--- config.mk ---
export PLATFORM = ihp-sg13g2
export DESIGN_NAME = icache_param
export DESIGN_NICKNAME = d
export VERILOG_FILES = /design/src/rtl/diaosi_types_pkg.sv /design/src/rtl/icache_line_store.sv /design/src/rtl/icache_param.sv
export SDC_FILE = /design/constraint.sdc
export NUM_CORES = 1
export LEC_CHECK = 0
export BUFFER_PORTS_ARGS = -buffer_cell sg13g2_buf_2
export CORE_MARGIN = 24
export CORE_UTILIZATION = 55
export CTS_CLUSTER_DIAMETER = 150
export CTS_CLUSTER_SIZE = 7
export DETAILED_ROUTE_END_ITERATION = 8
export PLACE_DENSITY = 0.81
export SLEW_MARGIN = 30
export SYNTH_ARGS = -nofsm -noshare
export SYNTH_HDL_FRONTEND = slang
export SYNTH_HIERARCHICAL = 1
export SYNTH_SLANG_ARGS = --single-unit
--- constraint.sdc ---
create_clock -name CLK -period 2.36 [get_ports CLK]
set_clock_uncertainty 0.05 [all_clocks]
set_input_delay 0.118 -clock CLK [delete_from_list [all_inputs] [get_ports CLK]]
set_output_delay 0.118 -clock CLK [all_outputs]
set_load 0.02 [all_outputs]
--- src/rtl/diaosi_types_pkg.sv ---
// Shared types for the datapath caches: icache FSM states and word geometry.
package diaosi_types_pkg;

   // Prefixed literals so they never collide with other IDLE states in the codebase.
   typedef enum logic {
      ICACHE_IDLE,
      ICACHE_FILL
   } icache_fsm_t;

   localparam int ICACHE_WORD_BYTES = 4;

endpackage

--- src/rtl/icache_line_store.sv ---
// Direct-mapped line storage: valid bits, tags and multi-word data lines.
// Asynchronous read, one word write port, per-line valid set/clear, flush-all.
module icache_line_store
   import diaosi_types_pkg::*;
#(
   parameter int SETS        = 16,
   parameter int BLOCK_WORDS = 1,
   parameter int TAG_W       = 26,
   parameter int IDX_W       = $clog2(SETS),
   parameter int WS_W        = (BLOCK_WORDS > 1) ? $clog2(BLOCK_WORDS) : 1
) (
   input  logic             CLK,
   input  logic             RST,
   input  logic [IDX_W-1:0] rd_idx,
   input  logic [WS_W-1:0]  rd_wsel,
   output logic             rd_valid,
   output logic [TAG_W-1:0] rd_tag,
   output logic [31:0]      rd_data,
   input  logic             alloc,
   input  logic [IDX_W-1:0] alloc_idx,
   input  logic [TAG_W-1:0] alloc_tag,
   input  logic             word_we,
   input  logic [IDX_W-1:0] wr_idx,
   input  logic [WS_W-1:0]  wr_wsel,
   input  logic [31:0]      wr_data,
   input  logic             valid_set,
   input  logic             flush_all
);

   logic [SETS-1:0]  valid;
   logic [TAG_W-1:0] tags [SETS];
   logic [31:0]      data [SETS][BLOCK_WORDS];

   // Valid bits: only state that is reset; flush beats any set or clear.
   always_ff @(posedge CLK or posedge RST) begin
      if (RST) begin
         valid <= '0;
      end else if (flush_all) begin
         valid <= '0;
      end else begin
         if (alloc)     valid[alloc_idx] <= 1'b0;
         if (valid_set) valid[wr_idx]    <= 1'b1;
      end
   end

   // Tag captured when a line is allocated; data written one word per refill beat.
   always_ff @(posedge CLK) begin
      if (alloc)   tags[alloc_idx]       <= alloc_tag;
      if (word_we) data[wr_idx][wr_wsel] <= wr_data;
   end

   assign rd_valid = valid[rd_idx];
   assign rd_tag   = tags[rd_idx];
   assign rd_data  = data[rd_idx][rd_wsel];

endmodule

--- src/rtl/icache_param.sv ---
// Parametrised direct-mapped blocking read-only instruction cache with
// critical-word-first wrapping refill, flush and saturating miss counter.
module icache_param
   import diaosi_types_pkg::*;
#(
   parameter int SETS        = 16,
   parameter int BLOCK_WORDS = 1
) (
   input  logic        CLK,
   input  logic        RST,
   input  logic        imemREN,
   input  logic [31:0] imemaddr,
   output logic        ihit,
   output logic [31:0] imemload,
   input  logic        flush,
   output logic        iREN,
   output logic [31:0] iaddr,
   input  logic        iwait,
   input  logic [31:0] iload,
   output logic [31:0] miss_cnt
);

   localparam int BYTE_W = $clog2(ICACHE_WORD_BYTES);
   localparam int IDX_W  = $clog2(SETS);
   localparam int WSEL_W = (BLOCK_WORDS > 1) ? $clog2(BLOCK_WORDS) : 0;
   localparam int WS_W   = (WSEL_W > 0) ? WSEL_W : 1;
   localparam int TAG_W  = 32 - BYTE_W - WSEL_W - IDX_W;
   localparam logic [WS_W-1:0] LAST_WORD = WS_W'(BLOCK_WORDS - 1);

   icache_fsm_t      state, next_state;
   logic [TAG_W-1:0] req_tag, ftag, rd_tag;
   logic [IDX_W-1:0] req_idx, fidx;
   logic [WS_W-1:0]  req_wsel, fwsel, cnt, fill_word;
   logic [31:0]      rd_data, miss_q;
   logic             rd_valid, line_hit, miss_start, xfer, last;

   function automatic logic [31:0] sat_inc(input logic [31:0] v);
      return (v == 32'hFFFF_FFFF) ? v : v + 32'd1;
   endfunction

   assign req_tag  = imemaddr[31 -: TAG_W];
   assign req_idx  = imemaddr[BYTE_W + WSEL_W +: IDX_W];
   assign req_wsel = (WSEL_W > 0) ? imemaddr[BYTE_W +: WS_W] : '0;

   assign line_hit   = rd_valid && (rd_tag == req_tag);
   assign ihit       = (state == ICACHE_IDLE) && imemREN && line_hit && !flush;
   assign imemload   = ihit ? rd_data : 32'd0;
   assign miss_start = (state == ICACHE_IDLE) && imemREN && !line_hit && !flush;

   // Refill walks the line from the requested word, wrapping modulo the line size.
   assign fill_word = fwsel + cnt;
   assign xfer      = (state == ICACHE_FILL) && !iwait && !flush;
   assign last      = (cnt == LAST_WORD);

   icache_line_store #(
      .SETS        (SETS),
      .BLOCK_WORDS (BLOCK_WORDS),
      .TAG_W       (TAG_W),
      .IDX_W       (IDX_W),
      .WS_W        (WS_W)
   ) u_store (
      .CLK       (CLK),
      .RST       (RST),
      .rd_idx    (req_idx),
      .rd_wsel   (req_wsel),
      .rd_valid  (rd_valid),
      .rd_tag    (rd_tag),
      .rd_data   (rd_data),
      .alloc     (miss_start),
      .alloc_idx (req_idx),
      .alloc_tag (req_tag),
      .word_we   (xfer),
      .wr_idx    (fidx),
      .wr_wsel   (fill_word),
      .wr_data   (iload),
      .valid_set (xfer && last),
      .flush_all (flush)
   );

   // Control state: FSM, beat counter and saturating miss counter.
   always_ff @(posedge CLK or posedge RST) begin
      if (RST) begin
         state  <= ICACHE_IDLE;
         cnt    <= '0;
         miss_q <= 32'd0;
      end else begin
         state <= next_state;
         if (miss_start) begin
            cnt    <= '0;
            miss_q <= sat_inc(miss_q);
         end else if (xfer) begin
            cnt <= cnt + WS_W'(1);
         end
      end
   end

   // Missing address held for the whole refill so fetch-side changes cannot disturb it.
   always_ff @(posedge CLK) begin
      if (miss_start) begin
         ftag  <= req_tag;
         fidx  <= req_idx;
         fwsel <= req_wsel;
      end
   end

   // Next state and refill request; flush abandons a partial line.
   always_comb begin
      next_state = state;
      iREN       = 1'b0;
      iaddr      = 32'd0;
      case (state)
         ICACHE_IDLE: begin
            if (miss_start) next_state = ICACHE_FILL;
         end
         ICACHE_FILL: begin
            iREN  = 1'b1;
            iaddr = (32'({ftag, fidx}) << (BYTE_W + WSEL_W)) | (32'(fill_word) << BYTE_W);
            if (flush)               next_state = ICACHE_IDLE;
            else if (!iwait && last) next_state = ICACHE_IDLE;
         end
         default: next_state = ICACHE_IDLE;
      endcase
   end

   assign miss_cnt = miss_q;

endmodule

# Yosys cells after proc, flatten, opt, wreduce, memory -nomap -nowiden
# Memory sizes are Yosys's and may differ from the RTL's.
# Index checks and enable logic that the tools add are counted.
word_totals:
  word_cells: 66
  reg_bits: 80
  n_memories: 2
  ramBits: 928
op_classes:
  mux: 23
  n_reduce_logical: 18
  n_bitwise: 7
  n_addsub: 2
  order_cmp: 6
  n_eq_ne: 2
mem_list:
  columns: ["memory", "words", "word_bits", "read_ports", "rd_clocked_by_memory_dff", "write_ports", "line_no", "rtl"]
  rows:
  - ["u_store.data", 16, 32, 1, 0, 1, "icache_line_store.sv:32", "logic [31:0] data [SETS][BLOCK_WORDS];"]
  - ["u_store.tags", 16, 26, 1, 0, 1, "icache_line_store.sv:31", "logic [TAG_W-1:0] tags [SETS];"]
ops:
  columns: ["op", "n"]
  rows:
  - ["16-bit two-way mux", 4]
  - ["32-bit two-way mux", 2]
  - ["32-bit by 1-bit adder with 32-bit output (second input constant)", 1]
  - ["32-bit == test (second input constant)", 1]
  - ["32-bit by 3-bit OR with 32-bit output", 1]
  - ["26-bit == test", 1]
  - ["16-bit bitwise AND", 1]
  - ["16-bit NOT", 1]
  - ["16-bit OR", 1]
  - ["1-bit logical AND", 13]
  - ["1-bit two-way mux", 13]
  - ["4-bit by 5-bit less-than comparator with 1-bit output (second input constant)", 2]
  - ["1-bit demux with 4-bit select", 2]
  - ["4-bit by 1-bit >= comparator with 1-bit output (second input constant)", 2]
  - ["1-bit binary-select mux with 4-bit select", 1]
  - ["1-bit logical NOT", 3]
  - ["1-bit NOT", 3]
  - ["1-bit case mux with 2 select lines", 1]
  - ["2-bit AND reduction", 1]
  - ["2-bit nonzero test", 1]
  - ["1-bit adder (second input constant)", 1]
  - ["1-bit >= comparator (second input constant)", 1]
  - ["1-bit less-than comparator (second input constant)", 1]

# Logic depth before layout (Yosys ltp)
depth:
  word_depth: 11
  depth_mapped: 18
  mapped_depth_nobuf: 11

# Hierarchy
# The synthesis kept the hierarchy.
modules_own_cells:
  columns: ["module", "seq_area_each_um2", "area_each_um2", "instances", "cells_each"]
  rows:
  - ["icache_line_store", 46245.4, 79375.5, 1, 2728]
  - ["icache_param", 3135.3, 6388.5, 1, 347]

# Worst setup path before layout
# OpenSTA, ideal clock, no wires.
synth_timing:
  path_type: "input to register"
  startpoint: "input imemaddr[2]"
  endpoint: "memory u_store.tags[1][10]"
  setup_slack_ns: 0.027
  n_path_buf: 7
  cell_stages: 17
  arrival_ns: 2.164
  path_cell_list: "buf_4 > buf_2 > mux4_1 > a22oi_1 > nand2_1 > xnor2_1 > nand4_1 > nor4_1 > a21oi_1 > buf_4 > buf_1 > nand3b_1 > buf_4 > nor2_2 > buf_8 > buf_8 > mux2_1"
synth_between:
  elab_chain_cells: 8
  word_cells_on_any_way: 10
synth_rtl:
  columns: ["item", "line_no", "rtl"]
  rows:
  - ["from (decl)", "icache_param.sv:12", "input logic [31:0] imemaddr,"]
  - ["memory read 16 x 26 bit", null, null]
  - ["via rd_tag[11]", "icache_param.sv:31", "logic [TAG_W-1:0] req_tag, ftag, rd_tag;"]
  - ["26-bit == test", "icache_param.sv:45", "assign line_hit = rd_valid && (rd_tag == req_tag);"]
  - ["1-bit logical AND", "icache_param.sv:45", null]
  - ["1-bit logical NOT", "icache_param.sv:48", "assign miss_start = (state == ICACHE_IDLE) && imemREN && !line_hit && !flush;"]
  - ["1-bit logical AND (2 in series)", "icache_param.sv:48", null]
  - ["via miss_start", "icache_param.sv:35", "logic rd_valid, line_hit, miss_start, xfer, last;"]
  - ["1-bit two-way mux", "icache_line_store.sv:48", "if (alloc) tags[alloc_idx] <= alloc_tag;"]
  - ["1-bit two-way mux (not written as such)", "icache_line_store.sv:48", null]
  - ["to (decl)", "icache_line_store.sv:31", null]
# The timed path passes the listed nets, and every way through them passes these cells. The select of a mux whose other input is x is not followed.

# Worst setup path after layout
layout_timing:
  startpoint: "memory u_store.tags[7][23]"
  endpoint: "output imemload[9]"
layout_between:
  elab_chain_cells: 6
layout_rtl:
  columns: ["item", "line_no", "rtl"]
  rows:
  - ["memory read 16 x 26 bit", null, null]
  - ["via rd_tag[23]", "icache_param.sv:31", null]
  - ["26-bit == test", "icache_param.sv:45", null]
  - ["1-bit logical AND", "icache_param.sv:45", null]
  - ["1-bit logical AND (2 in series)", "icache_param.sv:46", "assign ihit = (state == ICACHE_IDLE) && imemREN && line_hit && !flush;"]
  - ["32-bit two-way mux", "icache_param.sv:47", "assign imemload = ihit ? rd_data : 32'd0;"]
  - ["to (decl)", "icache_param.sv:14", "output logic [31:0] imemload,"]
# The timed path passes the listed nets, and every way through them passes these cells.

==> flow_summary.json <==
{
  "final_nets": 4725,
  "drv_fanout": 1,
  "initialDrtViolationCount": 1567,
  "insertion_delay_ns": 0.41,
  "dpl_worst_slack_ns": -0.712,
  "cts_buffers": 193,
  "dp_cells": 4376,
  "final.min_clock_period_ns": 2.57,
  "die_y_um": 443,
  "p_per_area_mw_per_mm2": 479,
  "final_layout_size_suffix_gt1_share_pct": 14.3,
  "final_core_util_pct": 69.7,
  "hp-class": "input pin to register",
  "maxCapViolCount": 0,
  "drt-vias-per-instance": 6.17,
  "r2r_slack_ns": -0.19,
  "routed_wirelength_um": 169000,
  "synth_top_area_share_pct": 57.6,
  "violations": "fanout limit, setup timing",
  "vias": 28800,
  "area_delta_synth_final_pct": 24.9,
  "rsz0062_at_grt": "true",
  "clkSinkCount": 1008,
  "synth_seq_cells": 1008,
  "slew_viol_final": 0,
  "gp_congestion": 0.498,
  "start_util_pct": 55.8,
  "wl_per_cell_um": 36.1,
  "avgSynthCellArea_um2": 27.9,
  "synth_cell_type_count": 38,
  "fin_cells": 4670,
  "dr.pass1.iters": 5,
  "r2r_start": "u_store/tags[7][23]",
  "placementRows": 103,
  "synth_area_leaders": "dfrbpq_1 58%, mux2_1 20%, mux4_1 10%",
  "postSynthCellCount": 3075,
  "cts_root_buf": "buf_16",
  "syn_area_mm2": 0.0858,
  "endpoint_kind": "primary output",
  "globalRoute.totalOverflow": 0,
  "cp_max_fo": 8,
  "die_w_um": 443,
  "grt_antenna_before_repair": 0,
  "nFillCells": 5880,
  "critPathLaunch": "u_store/tags[7][23]",
  "globalRouteTotalUtil_pct": 10.9,
  "final_common_cell": "dfrbpq_1",
  "required_ns": 2.19,
  "grt_pass1_vias": 31000,
  "final_cell_mix": "1005 x dfrbpq_1, 958 x tiehi, 939 x mux2_1, 332 x buf_1, 239 x buf_16",
  "finalWorstSetupSlack_ns": -0.214,
  "min_from": "imemaddr[5]",
  "vdd_drop_max_mv": 14.5,
  "total_power_mw": 51.3,
  "core_mm2": 0.154,
  "h-tree-depth": 5,
  "yosys_warnings": 4,
  "slew_headroom_pct": 72.6,
  "diodes": 0,
  "cts_buffer_depth": 4,
  "power.leakage_nw": 3900,
  "clock.fmax_ghz": 0.388,
  "cp-start-kind": "register",
  "seq_area_frac_synth_pct": 57.6,
  "drc": 0,
  "cts_tree": "built",
  "finalSetupTns_ns": -40.85,
  "worstPathArrival_ns": 2.41,
  "final_area_mm2": 0.107,
  "grt_pass1_wl_um": 248000,
  "io_pins": 167,
  "finalHoldWorstSlack_ns": 0.0746,
  "finalHoldViolCount": 0,
  "yosysTopAreaCell": "dfrbpq_1",
  "ant_nets": 0,
  "placed_area_mm2": 0.0958,
  "die_area_mm2": 0.196,
  "tap_cells": 0,
  "port_buffers": 162,
  "grt_max_degree": 17,
  "path_class": "register to primary output",
  "setup_viol": 423,
  "clk_pin_slew_ns": 0.02,
  "timing.final.crit_share_pct": 109,
  "tightest_slew_ns": 0.688,
  "dp_hpwl_um": 118000,
  "synth_ff_type": "dfrbpq_1",
  "status": "complete, but fails checks"
}
## logic make-up after synthesis
logic type / Yosys count / share of synthesized area (%)
buffers and inverters: 362 / 5.59
XOR/XNOR: 55 / 0.931
AO/OA/AOI/OAI: 145 / 1.78
other: 3 / 0.0254
flip-flops: 1008 / 57.6
AND/OR/NAND/NOR: 305 / 3.23
multiplexers: 1197 / 30.9
## worst paths after layout
path                                  endpoint  cells past startpoint
setup / recovery                   imemload[9]                     13
hold / removal                         fidx[3]                      3
setup reg to reg           u_store/tags[7][11]                     18
hold reg to reg                   miss_cnt[15]                      1
min in group asynchronous     u_store/valid[5]                      3
max in group asynchronous         miss_cnt[10]                      5
## worst max-delay path, stage by stage (launching register included)
cell and delay (ns):
dfrbpq_1 0.19, mux4_1 0.22, a22oi_1 0.10, nand2_1 0.09
xnor2_1 0.08, buf_2 0.11, nand4_1 0.24, nor4_2 0.21
buf_1 0.12, and3_2 0.21, buf_8 0.13, buf_16 0.08
and2_2 0.11, buf_8 0.08
## layer usage
layer   vias up  wire [um]  GRT usage [%]
Metal1    14500          -              -
Metal2    13700      90500           26.6
Metal3      549      73500           17.4
Metal4        8       4410          0.418
Metal5        -        100              0
## flip-flops by register name, summed over array words and instances (netlist names)
register and cells:
u_store/tags 416, ftag 26, u_store/data 512, cnt 1
state 1, fidx 4, miss_cnt 32, u_store/valid 16
## power breakdown
group / total [mW] / switching, mW / internal, mW
clock: 18.6 / 5.71 / 12.9
combinational: 4.38 / 1.66 / 2.72
sequential: 28.3 / 1.14 / 27.2
## area by class of cell
cell class,instances,area (um2),area share [%]
Clock buffer,209,9480,8.85
Inverter,10,54.4,0.0508
Multi-Input combinational cell,1702,31700,29.5
Sequential cell,1008,49400,46.1
Tie cell,960,6970,6.50
Timing Repair Buffer,781,9600,8.96
## timing repair
action / 4_1_cts / 5_1_grt
hold buffers: 59 / 0
setup buffers: 16 / 10
setup endpoints to repair: 379 / 511
gates resized for setup: 41 / 37
pin swaps: 18 / 12
endpoints found under the hold margin: 430 / 0
## cell usage after synthesis (22+ instances only)
cell type  count
buf_8         92
a22oi_1      119
xnor2_1       54
mux2_1       939
buf_2         47
nand2_1       85
buf_4         67
and2_1        76
mux2_2        22
buf_1        143
mux4_1       236
dfrbpq_1    1008
nand4_1       35
(Power assumes the default switching activity.)
